The PDK used here is ASAP7 with modified .lib files: the timing, capacitance and power values were changed, while the .lef, .gds and wire RC files are unchanged. All results below are for the modified .lib, and differ from what the original PDK gives.

<file path="src/rtl/alu_mc.sv">
// Multi-cycle execute ALU with valid/ready handshakes on both sides.
// Single-cycle ops finish in one edge; MUL/DIVU/REMU iterate CPU_WIDTH times.
module alu_mc #(
    parameter int CPU_WIDTH    = 32,
    parameter int ALU_OP_WIDTH = 4,
    localparam int SHAMT_W     = $clog2(CPU_WIDTH)
) (
    input  logic                    clk,
    input  logic                    rst_n,
    input  logic                    in_valid,
    output logic                    in_ready,
    input  logic [ALU_OP_WIDTH-1:0] alu_op,
    input  logic [CPU_WIDTH-1:0]    alu_src1,
    input  logic [CPU_WIDTH-1:0]    alu_src2,
    output logic                    out_valid,
    input  logic                    out_ready,
    output logic [CPU_WIDTH-1:0]    alu_res,
    output logic                    zero
);

    localparam int W     = CPU_WIDTH;
    localparam int CNT_W = SHAMT_W + 1;

    localparam logic [ALU_OP_WIDTH-1:0] OP_ADD  = ALU_OP_WIDTH'(0);
    localparam logic [ALU_OP_WIDTH-1:0] OP_SUB  = ALU_OP_WIDTH'(1);
    localparam logic [ALU_OP_WIDTH-1:0] OP_AND  = ALU_OP_WIDTH'(2);
    localparam logic [ALU_OP_WIDTH-1:0] OP_OR   = ALU_OP_WIDTH'(3);
    localparam logic [ALU_OP_WIDTH-1:0] OP_XOR  = ALU_OP_WIDTH'(4);
    localparam logic [ALU_OP_WIDTH-1:0] OP_SLL  = ALU_OP_WIDTH'(5);
    localparam logic [ALU_OP_WIDTH-1:0] OP_SRL  = ALU_OP_WIDTH'(6);
    localparam logic [ALU_OP_WIDTH-1:0] OP_SRA  = ALU_OP_WIDTH'(7);
    localparam logic [ALU_OP_WIDTH-1:0] OP_SLT  = ALU_OP_WIDTH'(8);
    localparam logic [ALU_OP_WIDTH-1:0] OP_SLTU = ALU_OP_WIDTH'(9);
    localparam logic [ALU_OP_WIDTH-1:0] OP_MUL  = ALU_OP_WIDTH'(10);
    localparam logic [ALU_OP_WIDTH-1:0] OP_DIVU = ALU_OP_WIDTH'(11);
    localparam logic [ALU_OP_WIDTH-1:0] OP_REMU = ALU_OP_WIDTH'(12);

    typedef enum logic [1:0] {
        IDLE = 2'd0,
        BUSY = 2'd1,
        DONE = 2'd2
    } state_t;

    state_t           state_q, state_n;
    logic [CNT_W-1:0] cnt_q;
    logic             mul_q, rem_q;
    logic [W-1:0]     acc_q, opa_q, opb_q;
    logic [W-1:0]     res_q;
    logic             zero_q, out_valid_q, in_ready_q;

    logic             accept, is_mul, is_div, is_rem, div_zero, is_iter;
    logic [SHAMT_W-1:0] shamt;
    logic [W-1:0]     single_res;
    logic [W-1:0]     mul_acc_n;
    logic [W:0]       rem_sh;
    logic             rem_ge;
    logic [W-1:0]     div_rem_n, div_quot_n, iter_res;
    logic             last;

    assign accept   = in_ready_q & in_valid;
    assign is_mul   = (alu_op == OP_MUL);
    assign is_div   = (alu_op == OP_DIVU);
    assign is_rem   = (alu_op == OP_REMU);
    assign div_zero = (alu_src2 == '0);
    assign is_iter  = is_mul | ((is_div | is_rem) & ~div_zero);
    assign shamt    = alu_src2[SHAMT_W-1:0];

    // Divide-by-zero results are produced here so they bypass BUSY.
    always_comb begin
        single_res = '0;
        unique case (alu_op)
            OP_ADD:  single_res = alu_src1 + alu_src2;
            OP_SUB:  single_res = alu_src1 - alu_src2;
            OP_AND:  single_res = alu_src1 & alu_src2;
            OP_OR:   single_res = alu_src1 | alu_src2;
            OP_XOR:  single_res = alu_src1 ^ alu_src2;
            OP_SLL:  single_res = alu_src1 << shamt;
            OP_SRL:  single_res = alu_src1 >> shamt;
            OP_SRA:  single_res = W'($signed(alu_src1) >>> shamt);
            OP_SLT:  single_res = W'($signed(alu_src1) < $signed(alu_src2));
            OP_SLTU: single_res = W'(alu_src1 < alu_src2);
            OP_DIVU: single_res = '1;
            OP_REMU: single_res = alu_src1;
            default: single_res = '0;
        endcase
    end

    // MUL: acc += mcand when mplier LSB set. DIV: acc=rem, opa=divisor, opb=quot.
    assign mul_acc_n  = acc_q + (opb_q[0] ? opa_q : '0);
    assign rem_sh     = {acc_q, opb_q[W-1]};
    assign rem_ge     = (rem_sh >= {1'b0, opa_q});
    assign div_rem_n  = rem_ge ? W'(rem_sh - {1'b0, opa_q}) : rem_sh[W-1:0];
    assign div_quot_n = {opb_q[W-2:0], rem_ge};
    assign iter_res   = mul_q ? mul_acc_n : (rem_q ? div_rem_n : div_quot_n);
    assign last       = (cnt_q == CNT_W'(1));

    always_comb begin
        state_n = state_q;
        unique case (state_q)
            IDLE: if (accept) state_n = is_iter ? BUSY : DONE;
            BUSY: if (last) state_n = DONE;
            DONE: if (out_ready) state_n = IDLE;
            default: state_n = IDLE;
        endcase
    end

    always_ff @(posedge clk or negedge rst_n) begin
        if (!rst_n) begin
            state_q     <= IDLE;
            cnt_q       <= '0;
            mul_q       <= 1'b0;
            rem_q       <= 1'b0;
            acc_q       <= '0;
            opa_q       <= '0;
            opb_q       <= '0;
            res_q       <= '0;
            zero_q      <= 1'b0;
            out_valid_q <= 1'b0;
            in_ready_q  <= 1'b1;
        end else begin
            state_q     <= state_n;
            out_valid_q <= (state_n == DONE);
            in_ready_q  <= (state_n == IDLE);
            unique case (state_q)
                IDLE: begin
                    if (accept && is_iter) begin
                        cnt_q <= CNT_W'(W);
                        mul_q <= is_mul;
                        rem_q <= is_rem;
                        acc_q <= '0;
                        opa_q <= is_mul ? alu_src1 : alu_src2;
                        opb_q <= is_mul ? alu_src2 : alu_src1;
                    end else if (accept) begin
                        res_q  <= single_res;
                        zero_q <= (single_res == '0);
                    end
                end
                BUSY: begin
                    cnt_q <= cnt_q - CNT_W'(1);
                    if (mul_q) begin
                        acc_q <= mul_acc_n;
                        opa_q <= opa_q << 1;
                        opb_q <= opb_q >> 1;
                    end else begin
                        acc_q <= div_rem_n;
                        opb_q <= div_quot_n;
                    end
                    if (last) begin
                        res_q  <= iter_res;
                        zero_q <= (iter_res == '0);
                    end
                end
                default: ;
            endcase
        end
    end

    assign in_ready  = in_ready_q;
    assign out_valid = out_valid_q;
    assign alu_res   = res_q;
    assign zero      = zero_q;

endmodule

</file>
<file path="config.mk">
export PLATFORM = asap7
export DESIGN_NAME = alu_mc
export DESIGN_NICKNAME = d
export VERILOG_FILES = /design/src/rtl/alu_mc.sv
export SDC_FILE = /design/constraint.sdc
export NUM_CORES = 1
export LEC_CHECK = 0
export BUFFER_PORTS_ARGS = -buffer_cell BUFx2_ASAP7_75t_R
export CORE_MARGIN = 1
export CORE_UTILIZATION = 37
export CORNER = WC
export DETAILED_ROUTE_END_ITERATION = 7
export GPL_ROUTABILITY_DRIVEN = 1
export GPL_TIMING_DRIVEN = 1
export SETUP_SLACK_MARGIN = 10.0
export SLEW_MARGIN = 20
export SYNTH_ARGS = -nofsm -noshare
export SYNTH_HDL_FRONTEND = slang
export SYNTH_SLANG_ARGS = --single-unit
export WC_NLDM_LIB_FILES = /design/modified/asap7sc7p5t_AO_RVT_SS_nldm_211120.lib /design/modified/asap7sc7p5t_INVBUF_RVT_SS_nldm_220122.lib /design/modified/asap7sc7p5t_OA_RVT_SS_nldm_211120.lib /design/modified/asap7sc7p5t_SIMPLE_RVT_SS_nldm_211120.lib /design/modified/asap7sc7p5t_SEQ_RVT_SS_nldm_220123.lib
</file>
<file path="constraint.sdc">
# times in ps, capacitances in fF
create_clock -name clk -period 1830 [get_ports clk]
set_input_delay 274.5 -clock clk [delete_from_list [all_inputs] [get_ports clk]]
set_output_delay 274.5 -clock clk [all_outputs]
set_load 10 [all_outputs]
</file>
<file path="asap7_excerpts/config.mk">
# From asap7/config.mk (excerpt)
# The design's config.mk overrides what is set with ?=.
export DONT_USE_CELLS          = *x1p*_ASAP7* *xp*_ASAP7*
export DONT_USE_CELLS          += SDF* ICG*
export IO_PLACER_H             ?= M4
export IO_PLACER_V             ?= M5
export PLACE_DENSITY ?= 0.60
export MIN_ROUTING_LAYER       ?= M2
export MIN_CLK_ROUTING_LAYER   ?= M4
export MAX_ROUTING_LAYER       ?= M7
</file>
<file path="asap7_excerpts/tech.lef">
# From asap7/lef/asap7_tech_1x_201209.lef (excerpt)
LAYER M1
  TYPE ROUTING ;
  DIRECTION VERTICAL ;
  PITCH 0.036 ;
  WIDTH 0.018 ;
END M1
LAYER M2
  TYPE ROUTING ;
  DIRECTION HORIZONTAL ;
  WIDTH 0.018 ;
  PITCH 0.045 0.036 ;
END M2
LAYER M3
  TYPE ROUTING ;
  DIRECTION VERTICAL ;
  PITCH 0.036 ;
  WIDTH 0.018 ;
END M3
LAYER M4
  TYPE ROUTING ;
  DIRECTION HORIZONTAL ;
  PITCH 0.048 ;
  WIDTH 0.024 ;
END M4
LAYER M5
  TYPE ROUTING ;
  DIRECTION VERTICAL ;
  PITCH 0.048 ;
  WIDTH 0.024 ;
END M5
LAYER M6
  TYPE ROUTING ;
  DIRECTION HORIZONTAL ;
  PITCH 0.064 ;
  WIDTH 0.032 ;
END M6
LAYER M7
  TYPE ROUTING ;
  DIRECTION VERTICAL ;
  PITCH 0.064 ;
  WIDTH 0.032 ;
  TYPE ROUTING ;
  DIRECTION VERTICAL ;
END M7
# From asap7/lef/asap7sc7p5t_28_R_1x_220121a.lef (excerpt)
SITE asap7sc7p5t
  CLASS CORE ;
  SIZE 0.054 BY 0.270 ;
END asap7sc7p5t
</file>
<file path="asap7_excerpts/setRC.tcl">
# From asap7/setRC.tcl (excerpt)
# kohm/um and fF/um, for estimates until the routed wires are extracted.
set_layer_rc -layer M2 -resistance 4.62311E-02 -capacitance 1.84542E-01
set_layer_rc -layer M3 -resistance 3.63251E-02 -capacitance 1.53955E-01
set_layer_rc -layer M4 -resistance 2.03083E-02 -capacitance 1.89434E-01
set_layer_rc -layer M5 -resistance 1.93005E-02 -capacitance 1.71593E-01
set_layer_rc -layer M6 -resistance 1.18619E-02 -capacitance 1.76146E-01
set_layer_rc -layer M7 -resistance 1.25311E-02 -capacitance 1.47030E-01
set_wire_rc -signal -resistance 3.23151E-02 -capacitance 1.73323E-01
set_wire_rc -clock -resistance 5.13971E-02 -capacitance 1.44549E-01
</file>
<file path="asap7_excerpts/modified/cells.lib">
/* modified .lib (not the original values) */
/* Excerpt of the modified library that the flow read. It holds, for a selection of cell families,
   the type with the most instances after synthesis (run 1). Some cells of the worst setup path
   after synthesis (run 1) are included. Delay tables are given for some arcs of that path, cut to
   the rows and columns near its slews and loads. Of an arc's conditions, only those that set its
   delay on the path are kept. Further tables are examples, with their first few index points only.
   Units and nominal conditions, the same in each file, are given once. Other cells, attributes and
   tables are omitted. */
/* /design/modified/asap7sc7p5t_AO_RVT_SS_nldm_211120.lib (modified) */
library (asap7sc7p5t_AO_RVT_SS_nldm_211120) {
  delay_model : table_lookup;
  capacitive_load_unit (1,ff);
  leakage_power_unit : "1pW";
  time_unit : "1ps";
  voltage_unit : "1V";
  input_threshold_pct_fall : 50;
  input_threshold_pct_rise : 50;
  nom_voltage : 0.63;
  output_threshold_pct_fall : 50;
  output_threshold_pct_rise : 50;
  slew_lower_threshold_pct_fall : 10;
  slew_lower_threshold_pct_rise : 10;
  slew_upper_threshold_pct_fall : 90;
  slew_upper_threshold_pct_rise : 90;
  lu_table_template (delay_template_7x7_x1) {
    variable_1 : input_net_transition;
    variable_2 : total_output_net_capacitance;
  }
  power_lut_template (power_template_7x7_x1) {
    variable_1 : input_transition_time;
    variable_2 : total_output_net_capacitance;
  }
  cell (AO21x1_ASAP7_75t_R) {
    area : 0.08748;
    leakage_power () {
      value : 1244.54;
    }
    pin (Y) {
      direction : output;
      function : "(A1 * A2) + (B)";
      max_capacitance : 46.08;
      internal_power () {
        related_pin : "B";
        when : "(!A1 * !A2)";
        rise_power (power_template_7x7_x1) {
          index_1 ("5, 10");
          index_2 ("0.72, 1.44");
          values ( \
            "0.0445864, 0.046049", \
            "0.0432949, 0.0448141" \
          );
        }
      }
    }
    pin (A1) {
      direction : input;
      capacitance : 0.44762;
      rise_capacitance : 0.44762;
      fall_capacitance : 0.441142;
    }
    pin (A2) {
      direction : input;
      capacitance : 0.459579;
      rise_capacitance : 0.459372;
      fall_capacitance : 0.459579;
    }
    pin (B) {
      direction : input;
      capacitance : 0.460353;
      rise_capacitance : 0.457047;
      fall_capacitance : 0.460353;
    }
  }
  cell (AO222x2_ASAP7_75t_R) {
    area : 0.17496;
    pin (Y) {
      direction : output;
      function : "(A1 * A2) + (B1 * B2) + (C1 * C2)";
      max_capacitance : 92.16;
      timing () {
        related_pin : "A1";
        timing_sense : positive_unate;
        timing_type : combinational;
        when : "(A2 * B1 * !B2 * C1 * !C2)";
        cell_fall (delay_template_7x7_x1) {
          index_1 ("40, 80");
          index_2 ("1.44, 2.88");
          values ( \
            "81.6361, 89.4548", \
            "89.5484, 97.388" \
          );
        }
      }
    }
    pin (A1) {
      direction : input;
      capacitance : 0.44011;
      rise_capacitance : 0.436695;
      fall_capacitance : 0.44011;
    }
    pin (A2) {
      direction : input;
      capacitance : 0.414157;
      rise_capacitance : 0.414157;
      fall_capacitance : 0.41325;
    }
    pin (B1) {
      direction : input;
      capacitance : 0.437437;
      rise_capacitance : 0.433582;
      fall_capacitance : 0.437437;
    }
    pin (B2) {
      direction : input;
      capacitance : 0.400411;
      rise_capacitance : 0.400411;
      fall_capacitance : 0.398865;
    }
    pin (C1) {
      direction : input;
      capacitance : 0.476279;
      rise_capacitance : 0.476279;
      fall_capacitance : 0.475418;
    }
    pin (C2) {
      direction : input;
      capacitance : 0.438548;
      rise_capacitance : 0.438548;
      fall_capacitance : 0.433793;
    }
  }
}
/* /design/modified/asap7sc7p5t_INVBUF_RVT_SS_nldm_220122.lib (modified) */
library (asap7sc7p5t_INVBUF_RVT_SS_nldm_211120) {
  lu_table_template (delay_template_7x7_x1) {
    variable_1 : input_net_transition;
    variable_2 : total_output_net_capacitance;
  }
  cell (BUFx2_ASAP7_75t_R) {
    area : 0.0729;
    leakage_power () {
      value : 1433.28;
    }
    pin (Y) {
      direction : output;
      function : "A";
      max_capacitance : 92.16;
      timing () {
        related_pin : "A";
        timing_sense : positive_unate;
        timing_type : combinational;
        cell_fall (delay_template_7x7_x1) {
          index_1 ("20, 40, 80, 160");
          index_2 ("2.88, 5.76, 11.52, 23.04");
          values ( \
            "59.7951, 72.3564, 95.4146, 140.133", \
            "70.9863, 83.4977, 106.317, 150.931", \
            "89.1211, 102.114, 125.297, 169.855", \
            "113.036, 126.71, 150.49, 195.336" \
          );
        }
      }
    }
    pin (A) {
      direction : input;
      capacitance : 0.552085;
      rise_capacitance : 0.552085;
      fall_capacitance : 0.551949;
    }
  }
  cell (INVx1_ASAP7_75t_R) {
    area : 0.04374;
    leakage_power () {
      value : 388.937;
    }
    pin (Y) {
      direction : output;
      function : "!A";
      max_capacitance : 46.08;
      timing () {
        related_pin : "A";
        timing_sense : negative_unate;
        timing_type : combinational;
        cell_rise (delay_template_7x7_x1) {
          index_1 ("5, 10, 20");
          index_2 ("0.72, 1.44, 2.88");
          values ( \
            "13.4136, 19.7415, 32.2362", \
            "15.8024, 22.1739, 34.683", \
            "20.5335, 27.0389, 39.5761" \
          );
        }
      }
    }
    pin (A) {
      direction : input;
      capacitance : 0.659793;
      rise_capacitance : 0.659793;
      fall_capacitance : 0.659048;
    }
  }
}
/* /design/modified/asap7sc7p5t_OA_RVT_SS_nldm_211120.lib (modified) */
library (asap7sc7p5t_OA_RVT_SS_nldm_211120) {
  lu_table_template (delay_template_7x7_x1) {
    variable_1 : input_net_transition;
    variable_2 : total_output_net_capacitance;
  }
  cell (OA211x2_ASAP7_75t_R) {
    area : 0.11664;
    leakage_power () {
      value : 1055.02;
    }
    pin (Y) {
      direction : output;
      function : "(A1 * B * C) + (A2 * B * C)";
      max_capacitance : 92.16;
    }
    pin (A1) {
      direction : input;
      capacitance : 0.393691;
      rise_capacitance : 0.391547;
      fall_capacitance : 0.393691;
    }
    pin (A2) {
      direction : input;
      capacitance : 0.418821;
      rise_capacitance : 0.418821;
      fall_capacitance : 0.418429;
    }
    pin (B) {
      direction : input;
      capacitance : 0.3175;
      rise_capacitance : 0.3175;
      fall_capacitance : 0.313143;
    }
    pin (C) {
      direction : input;
      capacitance : 0.326386;
      rise_capacitance : 0.326386;
      fall_capacitance : 0.320394;
    }
  }
  cell (OA31x2_ASAP7_75t_R) {
    area : 0.2187;
    pin (Y) {
      direction : output;
      function : "(A1 * B1) + (A2 * B1) + (A3 * B1)";
      max_capacitance : 92.16;
      timing () {
        related_pin : "A2";
        timing_sense : positive_unate;
        timing_type : combinational;
        cell_fall (delay_template_7x7_x1) {
          index_1 ("10, 20, 40, 80");
          index_2 ("1.44, 2.88, 5.76");
          values ( \
            "32.0254, 36.6299, 44.1341", \
            "33.9583, 38.5637, 46.051", \
            "37.6048, 42.1518, 49.6392", \
            "43.3588, 48.1573, 55.9241" \
          );
        }
      }
    }
    pin (A1) {
      direction : input;
      capacitance : 0.7144;
      rise_capacitance : 0.705743;
      fall_capacitance : 0.7144;
    }
    pin (A2) {
      direction : input;
      capacitance : 0.718106;
      rise_capacitance : 0.711455;
      fall_capacitance : 0.718106;
    }
    pin (A3) {
      direction : input;
      capacitance : 0.873558;
      rise_capacitance : 0.873558;
      fall_capacitance : 0.870826;
    }
    pin (B1) {
      direction : input;
      capacitance : 0.405557;
      rise_capacitance : 0.405557;
      fall_capacitance : 0.400598;
    }
  }
}
/* /design/modified/asap7sc7p5t_SIMPLE_RVT_SS_nldm_211120.lib (modified) */
library (asap7sc7p5t_SIMPLE_RVT_SS_nldm_211120) {
  lu_table_template (delay_template_7x7_x1) {
    variable_1 : input_net_transition;
    variable_2 : total_output_net_capacitance;
  }
  power_lut_template (power_template_7x7_x1) {
    variable_1 : input_transition_time;
    variable_2 : total_output_net_capacitance;
  }
  cell (AND2x2_ASAP7_75t_R) {
    area : 0.08748;
    leakage_power () {
      value : 971.138;
    }
    pin (Y) {
      direction : output;
      function : "(A * B)";
      max_capacitance : 92.16;
      timing () {
        related_pin : "B";
        timing_sense : positive_unate;
        timing_type : combinational;
        cell_fall (delay_template_7x7_x1) {
          index_1 ("20, 40, 80");
          index_2 ("1.44, 2.88, 5.76");
          values ( \
            "42.1357, 48.0117, 57.9846", \
            "51.1372, 56.9056, 66.7654", \
            "65.064, 71.3621, 81.6244" \
          );
        }
      }
      internal_power () {
        related_pin : "B";
        rise_power (power_template_7x7_x1) {
          index_1 ("5, 10, 20");
          index_2 ("1.44, 2.88, 5.76");
          values ( \
            "0.0749779, 0.0782449, 0.0811463", \
            "0.074061, 0.0771115, 0.0800923", \
            "0.0721435, 0.0749687, 0.0777832" \
          );
        }
      }
    }
    pin (A) {
      direction : input;
      capacitance : 0.438546;
      rise_capacitance : 0.438546;
      fall_capacitance : 0.428411;
    }
    pin (B) {
      direction : input;
      capacitance : 0.48058;
      rise_capacitance : 0.48009;
      fall_capacitance : 0.48058;
    }
  }
  cell (FAx1_ASAP7_75t_R) {
    area : 0.20412;
    pin (CON) {
      direction : output;
      function : "(!A * !B) + (!A * !CI) + (!B * !CI)";
      max_capacitance : 46.08;
    }
    pin (SN) {
      direction : output;
      function : "(A * B * !CI) + (A * !B * CI) + (!A * B * CI) + (!A * !B * !CI)";
      max_capacitance : 46.08;
      timing () {
        related_pin : "CON";
        timing_sense : negative_unate;
        timing_type : combinational_fall;
        when : "(A * B * !CI)";
        cell_fall (delay_template_7x7_x1) {
          index_1 ("80, 160");
          index_2 ("0.72, 1.44");
          values ( \
            "32.3561, 40.9195", \
            "42.8167, 54.8356" \
          );
        }
      }
    }
    pin (A) {
      direction : input;
      capacitance : 1.73186;
      rise_capacitance : 1.73186;
      fall_capacitance : 1.72846;
    }
    pin (B) {
      direction : input;
      capacitance : 1.89496;
      rise_capacitance : 1.89391;
      fall_capacitance : 1.89496;
    }
    pin (CI) {
      direction : input;
      capacitance : 1.43798;
      rise_capacitance : 1.43325;
      fall_capacitance : 1.43798;
    }
  }
  cell (MAJx2_ASAP7_75t_R) {
    area : 0.13122;
    leakage_power () {
      value : 1614.39;
    }
    pin (Y) {
      direction : output;
      function : "(A * B) + (A * C) + (B * C)";
      max_capacitance : 92.16;
    }
    pin (A) {
      direction : input;
      capacitance : 0.572556;
      rise_capacitance : 0.572262;
      fall_capacitance : 0.572556;
    }
    pin (B) {
      direction : input;
      capacitance : 1.07762;
      rise_capacitance : 1.06896;
      fall_capacitance : 1.07762;
    }
    pin (C) {
      direction : input;
      capacitance : 0.9091;
      rise_capacitance : 0.9091;
      fall_capacitance : 0.907341;
    }
  }
  cell (NAND2x1_ASAP7_75t_R) {
    area : 0.08748;
    leakage_power () {
      value : 489.552;
    }
    pin (Y) {
      direction : output;
      function : "(!A) + (!B)";
      max_capacitance : 46.08;
      timing () {
        related_pin : "A";
        timing_sense : negative_unate;
        timing_type : combinational;
        cell_rise (delay_template_7x7_x1) {
          index_1 ("10, 20");
          index_2 ("0.72, 1.44");
          values ( \
            "18.7649, 24.1722", \
            "22.7609, 28.1353" \
          );
        }
      }
    }
    pin (A) {
      direction : input;
      capacitance : 1.19312;
      rise_capacitance : 1.19312;
      fall_capacitance : 1.15122;
    }
    pin (B) {
      direction : input;
      capacitance : 1.19253;
      rise_capacitance : 1.19241;
      fall_capacitance : 1.19253;
    }
  }
  cell (NOR2x1_ASAP7_75t_R) {
    area : 0.08748;
    leakage_power () {
      value : 649.214;
    }
    pin (Y) {
      direction : output;
      function : "(!A * !B)";
      max_capacitance : 46.08;
      timing () {
        related_pin : "A";
        timing_sense : negative_unate;
        timing_type : combinational;
        cell_rise (delay_template_7x7_x1) {
          index_1 ("5, 10");
          index_2 ("0.72, 1.44, 2.88");
          values ( \
            "19.3831, 25.8468, 38.633", \
            "21.6518, 28.1633, 41.0021" \
          );
        }
      }
    }
    pin (A) {
      direction : input;
      capacitance : 0.996617;
      rise_capacitance : 0.967878;
      fall_capacitance : 0.996617;
    }
    pin (B) {
      direction : input;
      capacitance : 1.01299;
      rise_capacitance : 1.01299;
      fall_capacitance : 1.01117;
    }
  }
  cell (OR3x1_ASAP7_75t_R) {
    area : 0.08748;
    leakage_power () {
      value : 456.661;
    }
    pin (Y) {
      direction : output;
      function : "(A) + (B) + (C)";
      max_capacitance : 46.08;
    }
    pin (A) {
      direction : input;
      capacitance : 0.631556;
      rise_capacitance : 0.631556;
      fall_capacitance : 0.630705;
    }
    pin (B) {
      direction : input;
      capacitance : 0.587538;
      rise_capacitance : 0.579955;
      fall_capacitance : 0.587538;
    }
    pin (C) {
      direction : input;
      capacitance : 0.588138;
      rise_capacitance : 0.577863;
      fall_capacitance : 0.588138;
    }
  }
  cell (OR4x1_ASAP7_75t_R) {
    area : 0.10206;
    pin (Y) {
      direction : output;
      function : "(A) + (B) + (C) + (D)";
      max_capacitance : 46.08;
      timing () {
        related_pin : "B";
        timing_sense : positive_unate;
        timing_type : combinational;
        cell_fall (delay_template_7x7_x1) {
          index_1 ("20, 40");
          index_2 ("0.72, 1.44");
          values ( \
            "83.8067, 93.2297", \
            "89.767, 99.172" \
          );
        }
      }
    }
    pin (A) {
      direction : input;
      capacitance : 0.637086;
      rise_capacitance : 0.637086;
      fall_capacitance : 0.633846;
    }
    pin (B) {
      direction : input;
      capacitance : 0.586362;
      rise_capacitance : 0.579003;
      fall_capacitance : 0.586362;
    }
    pin (C) {
      direction : input;
      capacitance : 0.581731;
      rise_capacitance : 0.572639;
      fall_capacitance : 0.581731;
    }
    pin (D) {
      direction : input;
      capacitance : 0.603688;
      rise_capacitance : 0.592585;
      fall_capacitance : 0.603688;
    }
  }
  cell (TIEHIx1_ASAP7_75t_R) {
    area : 0.04374;
    leakage_power () {
      value : 0.82382;
    }
    pin (H) {
      direction : output;
      function : "1";
    }
  }
  cell (XNOR2x2_ASAP7_75t_R) {
    area : 0.16038;
    leakage_power () {
      value : 1672.78;
    }
    pin (Y) {
      direction : output;
      function : "(A * B) + (!A * !B)";
      max_capacitance : 92.16;
      timing () {
        related_pin : "A";
        timing_sense : positive_unate;
        timing_type : combinational;
        when : "B";
        cell_rise (delay_template_7x7_x1) {
          index_1 ("5, 10");
          index_2 ("1.44, 2.88, 5.76");
          values ( \
            "49.9501, 59.1685, 75.0961", \
            "52.0231, 61.2447, 77.1739" \
          );
        }
      }
    }
    pin (A) {
      direction : input;
      capacitance : 1.1548;
      rise_capacitance : 1.15376;
      fall_capacitance : 1.1548;
    }
    pin (B) {
      direction : input;
      capacitance : 1.09925;
      rise_capacitance : 1.09925;
      fall_capacitance : 0.990269;
    }
  }
}
/* /design/modified/asap7sc7p5t_SEQ_RVT_SS_nldm_220123.lib (modified) */
library (asap7sc7p5t_SEQ_RVT_SS_nldm_220123) {
  lu_table_template (delay_template_7x7) {
    variable_1 : input_net_transition;
    variable_2 : total_output_net_capacitance;
  }
  power_lut_template (passive_power_template_7x1) {
    variable_1 : input_transition_time;
  }
  cell (DFFASRHQNx1_ASAP7_75t_R) {
    area : 0.37908;
    leakage_power () {
      value : 1761.93;
    }
    pin (QN) {
      direction : output;
      function : "IQN";
      max_capacitance : 46.08;
      timing () {
        related_pin : "CLK";
        timing_sense : non_unate;
        timing_type : rising_edge;
        cell_rise (delay_template_7x7) {
          index_1 ("5, 10, 20");
          index_2 ("0.72, 1.44, 2.88");
          values ( \
            "92.7557, 102.757, 119.34", \
            "95.0213, 105.04, 121.619", \
            "99.5948, 109.623, 126.204" \
          );
        }
      }
    }
    pin (CLK) {
      direction : input;
      capacitance : 0.533798;
      rise_capacitance : 0.533798;
      fall_capacitance : 0.533077;
      internal_power () {
        when : "(!D * !RESETN * !SETN * !QN)";
        rise_power (passive_power_template_7x1) {
          index_1 ("5, 10, 20");
          values ( \
            "0.116747, 0.115883, 0.114513" \
          );
        }
      }
    }
    pin (D) {
      direction : input;
      capacitance : 0.649208;
      rise_capacitance : 0.649208;
      fall_capacitance : 0.641682;
    }
    pin (RESETN) {
      direction : input;
      capacitance : 0.865951;
      rise_capacitance : 0.865951;
      fall_capacitance : 0.862311;
    }
    pin (SETN) {
      direction : input;
      capacitance : 1.26248;
      rise_capacitance : 1.26248;
      fall_capacitance : 1.26186;
    }
    ff (IQN,IQNN) {
      clear : "!SETN";
      clocked_on : "CLK";
      next_state : "!D";
      preset : "!RESETN";
    }
  }
}
</file>
# results with the modified .lib
# == Cells and area after synthesis (run 1), for the excerpt's cell types ==
# synth_cells_by_type
lib_cell,count,area_um2
AO21x1,389,34.030
BUFx2,327,23.838
AND2x2,301,26.331
INVx1,243,10.629
OA211x2,191,22.278
NAND2x1,172,15.047
NOR2x1,161,14.084
OR3x1,156,13.647
XNOR2x2,151,24.217
DFFASRHQNx1,140,53.071
MAJx2,104,13.647
OR4x1,48,4.899
AO222x2,41,7.173
OA31x2,10,2.187
FAx1,5,1.021
TIEHIx1,1,0.044
other types (38),1088,132.211
total,3528,398.355

# == Slew, load and delay along the worst setup path after synthesis (run 1) ==
# No wires, ideal clock.
# synth_launch
path_kind,input port to flip-flop
port_arrival_ps,274.5
# synth_arcs
lib_cell,pins,edge_in_out,input_slew_ps,output_load_fF,arc_delay_ps,t_out_ps
BUFx3,A->Y,fall->fall,0.0,5.20,49.5,324.0
BUFx3,A->Y,fall->fall,39.2,6.86,75.9,399.9
BUFx2,A->Y,fall->fall,48.1,5.15,84.6,484.4
BUFx2,A->Y,fall->fall,52.8,5.97,90.3,574.7
BUFx2,A->Y,fall->fall,59.2,4.52,86.9,661.6
BUFx2,A->Y,fall->fall,49.0,5.34,85.8,747.5
AND2x2,B->Y,fall->fall,54.3,1.44,56.1,803.6
FAx1,CI->CON,fall->rise,20.6,2.29,53.3,856.9
FAx1,CON->SN,rise->fall,103.8,0.44,31.7,888.6
AO222x2,A1->Y,fall->fall,47.4,0.59,78.5,967.1
OR3x1,C->Y,fall->fall,23.7,0.59,68.4,1035.6
OR4x1,B->Y,fall->fall,26.3,1.28,93.1,1128.6
OR2x2,A->Y,fall->fall,42.4,0.50,61.6,1190.2
OR5x1,C->Y,fall->fall,19.8,0.50,101.2,1291.4
OR5x1,B->Y,fall->fall,35.3,0.50,99.4,1390.8
OR5x1,C->Y,fall->fall,35.2,0.50,105.1,1495.9
OR5x1,D->Y,fall->fall,35.2,0.72,111.9,1607.8
OA31x2,A2->Y,fall->fall,38.9,1.15,36.5,1644.3
NAND2x1,A->Y,fall->rise,16.3,0.65,20.8,1665.1
# synth_path_end
t_arrival_ps,1665.1
t_required_ps,1782.6
path_slack_ps,117.6

# results with the modified .lib
==> results of run 1 <==
==> worst reg2reg max path, stage by stage (launching register included) <==
cell	delay [ps]
DFFASRHQNx1	152
BUFx5	149
INVx2	173
AO221x1	127
AOI22x1	47
OR4x1	122
NAND3x1	72
AOI211x1	73
XNOR2x1	77
AND2x2	54
OR3x1	90
OR4x1	96
OR5x1	115
OR5x1	130
NAND2x1	30
==> registers in the layout, summed over array words and instances (netlist names) <==
register / count
in_ready: 1
state_q: 1
mul_q: 1
alu_res: 32
opa_q: 32
cnt_q: 6
out_valid: 1
rem_q: 1
acc_q: 32
opb_q: 32
zero: 1
==> final timing paths <==
path	end	slack, ps	cells after the start
max reg2reg	zero	279	14
min in group clk	alu_res[22]	97	1
max	zero	279	14
min	cnt_q[3]	89	1
min reg2reg	alu_res[22]	97	1
max in group asynchronous	opb_q[21]	1401	4
==> logic make-up after synthesis <==
kind of cell             count (synthesis)  synth area share, %
other                                    1               0.0110
flip-flops                             140                 13.3
XOR/XNOR                               200                 8.07
adder cells (fa/ha/maj)                109                 3.68
buffers and inverters                  609                 9.71
AO/OA/AOI/OAI                         1287                 37.9
AND/OR/NAND/NOR                       1182                 27.3
==> where the power goes <==
| part | internal (mW) | switching [mW] | leakage (nW) |
|---|---|---|---|
| logic | 0.0320 | 0.0587 | 2840 |
| clock network | 0.0489 | 0.0406 | 108 |
| registers | 0.0267 | 0 | 148 |
==> layout make-up <==
cell class                 count  share of cell area (%)
multi-input combinational   2778                    74.8
tap                          303                    2.16
tie                          140                    1.49
clock inverter                11                   0.299
timing repair buffer         192                    4.12
inverter                     246                    2.69
clock buffer                  21                    1.47
sequential                   140                    13.0
==> metrics by stage <==
step / util, % / instances
after CTS: 38.1 / 3819
after detailed placement: 37.4 / 3787
final: 38.3 / 3831
after global placement: 37.4 / 3785
after floorplan: - / 3667
after global routing: 38.3 / 3831
==> per-layer routing <==
metal  share of wire (%)  track usage (%)  vias to the layer above
M4                    14             3.82                      304
M7                  0.29            0.328                        -
M6                 0.079          0.00504                       10
M1                     -                -                    12700
M5                   3.2             3.03                       18
M2                    34             30.1                    20500
M3                    48             26.7                     3374
==> layout by cell type, fill, tap and decap left out, types with 13 or more instances in the layout <==
cell type and instances:
BUFx6f 15, AOI211x1 40, OR5x1 28, OR4x1 48
AOI21x1 86, OAI21x1 81, MAJx2 104, OA211x2 191
AOI22x1 13, AND5x1 15, DFFASRHQNx1 140, AND3x1 127
OR3x1 156, XOR2x2 44, AND4x1 41, AND2x2 301
XNOR2x2 151, NOR3x1 17, TIEHIx1 140, BUFx2 139
AO221x1 88, BUFx3 20, BUFx16f 16, NAND2x1 172
AO222x2 41, AO22x1 31, NOR2x1 161, OA21x2 167
AOI221x1 14, AO21x1 388, NAND3x1 17, OR2x2 92
INVx1 234, OAI22x1 14, AO32x1 75, AO211x2 16
==> qor.yml, run 1 <==
die:
  ios: 107
  dieArea_sq_um: 1210
  rows: 121
  fp.dieW_um: 34.8
  die_h_um: 34.8
  core_area_sq_um: 1070
  start_util_pct: 37.2
placed_design:
  place_area_sq_um: 400
  numPortBuffers: 106
  gp_congestion: 0.718
  post-place-ws_ps: 219
  dp_hpwl_um: 10800
sta:
  skew_ps: 18.7
  relSlewSlack_pct: 22.1
  hold_violations: 0
  setup_ws_ps: 279
  fin_tns_setup_ps: 0
  finalMaxSlewViolations: 0
  worst_hold_slack_ps: 89.2
  worstMarginPinSlew_ps: 249
  rsz0062_at_grt: "no"
  fin_crit_sh_pct: 84.8
  setup_viol: 0
  period_needed_ps: 1551
  fmax_ghz: 0.645
detailed_routing:
  drt_iter0_markers: 1308
  ant_nets: 0
  wl_m4_um: 1950
  route.m3.wl_um: 6760
  drt_pass1_iterations: 4
  wire_per_inst_um: 3.64
  viasPerCell: 9.62
  drc: 0
  wl_um: 13900
  routedLengthm2_um: 4730
  routed-via-count: 36900
logic_synthesis:
  yosysMostFrequentCell: "AO21x1"
  ys_async_sr_fraction_pct: 100
  synth.avg_cell_area_sq_um: 0.113
  yosysWarnings: 1
  syn_area_sq_um: 398
  synth_ff_type: "DFFASRHQNx1"
  ys_top_cells_by_area: "DFFASRHQNx1 (13%), AO21x1 (8.5%), AND2x2 (6.6%), XNOR2x2 (6.1%), BUFx2 (6.0%)"
  ys_ff_latch: 140
  yosys.area.top_type_share_pct: 13.3
  yosysSeqAreaShare_pct: 13.3
  synthTopCellsByCount: "AO21x1 (389), BUFx2 (327), AND2x2 (301)"
  synth_area_leader_cell: "DFFASRHQNx1"
  syn_inst: 3528
  synth_cell_type_count: 54
clock_tree:
  ctsHoldBuffers: 0
  clockRootBuffer: "BUFx8"
  htreeDepth: 4
  cts_tree: "done"
  ctsResizeCount: 0
  clk_path_buf_depth: 2
  clock-sinks: 140
  worstSkewPairLatency_ps: 212
  cts_setup_buffers: 0
  cts_inserted_buffers: 17
  cts.clk_slew.worst_paths_ps: 36
worst_setup_path:
  crit_buf_inv: 2
  worstSetupPathType: "flop to flop"
  worstSetupEndpointType: "flop"
  cpPeakStageDelay_ps: 172
  crit_slowest_cell: "INVx2"
  path_cells: "BUFx5, INVx2, AO221x1, AOI22x1, OR4x1, NAND3x1, AOI211x1, XNOR2x1, AND2x2, OR3x1, OR4x1, OR5x1, OR5x1, NAND2x1"
  cp.arrival_ps: 1715
  timing.critical_path.from: "opb_q[0]"
  crit_required_ps: 1994
  crit_family: "simple AND/OR/NAND/NOR gates"
  crit_fanout: 44
  reg2reg_from: "opb_q[0]"
  startpoint_type: "flop"
pwr:
  leakagePower_nw: 3100
  vdd_drop_max_mv: 0.413
  p_per_area_nw_per_um2: 512
  total_power_uw: 210
min_path:
  min_path_type: "input port to asynchronous set/reset pin"
finish:
  antenna_cells: 0
  ff_latch_area_sq_um: 53.1
  multiInputGateArea_sq_um: 307
  nets: 3592
  drive_gt1_share_pct: 39.5
  fill_cells: 5586
  synthToLayoutAreaGrowth_pct: 2.87
  fin_area_sq_um: 410
global_routing:
  grt_util_all_layers_pct: 13.1
  overflow: 0
  grt_pass1_wl_um: 19600
  grt_pass1_vias: 30300
  grt_max_degree: 66
run_status:
  status: "completed"
job:
  maxCapViolCount: 0
(Power assumes the default switching activity.)
==> inputs of run 2 (changes only) <==
- clock period: 1830 -> 1420 ps (I/O delays scaled with it)
# results with the modified .lib
==> run 2 against run 1 <==
  * Sequential share of layout area down 0.53 points
  * Register-to-register slack worse by 250 ps
  * Critical path depth is 3 higher
  * Cell area up 4.3%
  * Largest cell class unchanged
  * Sequential power increased by 29%
  * Utilization up 1.6 points
  * Largest power group unchanged
==> qor.yml, run 2 (same netlist as run 1, synthesis figures left out) <==
run_status:
  status: "completed"
global_routing:
  overflow: 0  # unchanged
  grt_max_degree: 79  # +20%
  grt_pass1_vias: 31400  # +3.8%
  grt_pass1_wl_um: 19800  # +0.99%
  grt_util_all_layers_pct: 13.2  # +0.079 points
clock_tree:
  cts.clk_slew.worst_paths_ps: 39  # +3 ps
  clockRootBuffer: "BUFx8"
  htreeDepth: 4  # unchanged
  ctsHoldBuffers: 0  # unchanged
  worstSkewPairLatency_ps: 214  # +2 ps
  clk_path_buf_depth: 2  # unchanged
  clock-sinks: 140  # unchanged
  cts_inserted_buffers: 17  # unchanged
  cts_tree: "done"
placed_design:
  place_area_sq_um: 419  # +4.6%
  dp_cells: 4024  # +6.3%
  numPortBuffers: 106  # unchanged
  gp_congestion: 0.692  # -3.7%
  dp_hpwl_um: 11100  # +2.9%
die:
  core_area_sq_um: 1070  # unchanged
  rows: 121  # unchanged
  start_util_pct: 37.2  # unchanged
  die_h_um: 34.8  # unchanged
  ios: 107  # unchanged
  fp.dieW_um: 34.8  # unchanged
  dieArea_sq_um: 1210  # unchanged
sta:
  worstMarginPinSlew_ps: 290  # +41.2 ps
  skew_ps: 21.6  # +2.90 ps
  finalMaxSlewViolations: 0  # unchanged
  setup_viol: 0  # unchanged
  fmax_ghz: 0.718  # +11%
  rsz0062_at_grt: "no"
  fin_tns_setup_ps: 0  # unchanged
  worst_hold_slack_ps: 22.4  # -66.8 ps
  fin_crit_sh_pct: 98.0  # +13 points
  hold_violations: 0  # unchanged
  relSlewSlack_pct: 9.24  # -13 points
  period_needed_ps: 1392  # -159 ps
worst_setup_path:
  ff2ff_path_depth: 17  # +3
  crit_slowest_cell: "OR5x1"
  crit_fanout: 8  # -82%
  path_cells: "BUFx6f, NOR2x2, FAx1, NOR3x1, AO221x1, AOI22x1, OR4x1, NAND3x1, BUFx3, AOI22x1, XNOR2x2, AND2x2, AO21x1, OR4x1, OR5x1, OR5x1, NAND2x1"
  startpoint_type: "flop"
  crit_required_ps: 1585  # -409 ps
  cp.arrival_ps: 1557  # -159 ps
  worstSetupEndpointType: "flop"
  worstSetupPathType: "flop to flop"
  reg2reg_from: "opb_q[0]"
  cpPeakStageDelay_ps: 131  # -40 ps
  timing.critical_path.from: "opb_q[0]"
finish:
  synthToLayoutAreaGrowth_pct: 7.27
  nets: 3826  # +6.5%
  layout.cells.non_filler: 4065  # +6.1%
  fill_cells: 5664  # +1.4%
  fin_area_sq_um: 427  # +4.3%
  drive_gt1_share_pct: 43.2  # +3.8 points
  mostFrequentLayoutCells: "AO21x1 (388), BUFx2 (362), AND2x2 (300)"
  final_common_cell: "AO21x1"
  antenna_cells: 0  # unchanged
min_path:
  min_path_type: "input port to asynchronous set/reset pin"
pwr:
  p_per_area_nw_per_um2: 651  # +27%
  leakagePower_nw: 3340  # +7.8%
  vdd_drop_max_mv: 0.647  # +57%
detailed_routing:
  wl_m4_um: 1890  # -3.1%
  drc: 0  # unchanged
  routedLengthm2_um: 4870  # +2.8%
  wl_um: 14100  # +0.78%
  drt_iter0_markers: 1208  # -7.6%
  viasPerCell: 9.28  # -3.6%
  drt_pass1_iterations: 5  # +1
  route.m3.wl_um: 6880  # +1.9%
  wire_per_inst_um: 3.46  # -5.0%
  ant_nets: 0  # unchanged
  dr.max_layer_used: "M7"
  routed-via-count: 37700  # +2.3%
job:
  maxCapViolCount: 0  # unchanged
-- run 2: layout make-up --
type,count,area (sq um),area share (%)
timing repair buffer,425,33.9,7.94
clock inverter,10,1.36,0.317
clock buffer,22,6.14,1.44
tap,303,8.84,2.07
sequential,140,53.1,12.4
inverter,246,11.0,2.58
multi-input combinational,2779,307,71.8
tie,140,6.12,1.43
-- run 2: critical path: cells and delay by family, from the launching register on --
kind	cells	cell delay (ps)
AO/OA/AOI/OAI	4	216
flip-flops	1	123
AND/OR/NAND/NOR	9	647
buffers and inverters	2	150
XOR/XNOR	1	103
adder cells (fa/ha/maj)	1	97
-- run 2: timing repair --
item | in CTS | in global routing
gates resized for setup | 0 | 9
setup buffers | 0 | 8
setup endpoints to repair | 0 | 1
-- run 2: worst paths after layout --
kind                               end  slack, ps
max                               zero         28
min                        alu_res[24]         22
max reg2reg                       zero         28
min reg2reg                alu_res[22]        101
max in group asynchronous     in_ready       1059
min in group clk           alu_res[22]        101
-- run 2: power breakdown --
| part | switching [mW] | internal (mW) |
|---|---|---|
| clock network | 0.0527 | 0.0637 |
| registers | 0 | 0.0343 |
| logic | 0.0782 | 0.0458 |
-- run 2: through the flow --
| step | total power [mW] | setup WS [ps] | utilization, % |
|---|---|---|---|
| 3_5_place_dp | 0.159 | -5.32 | 39.1 |
| 2_1_floorplan | 0.129 | 3.38 | - |
| 3_3_place_gp | 0.159 | -3.08 | 39.1 |
| 4_1_cts | 0.276 | 19.2 | 39.8 |
| 6_report | 0.278 | 27.9 | 39.9 |
| 5_1_grt | 0.286 | 9.47 | 39.9 |
-- run 2: per-layer routing --
metal,GRT usage (%),vias to the layer above
M1,-,13100
M2,31.3,20800
M3,27.2,3450
M4,3.02,282
M5,2.53,10
M6,0.0101,2
M7,0.0729,-
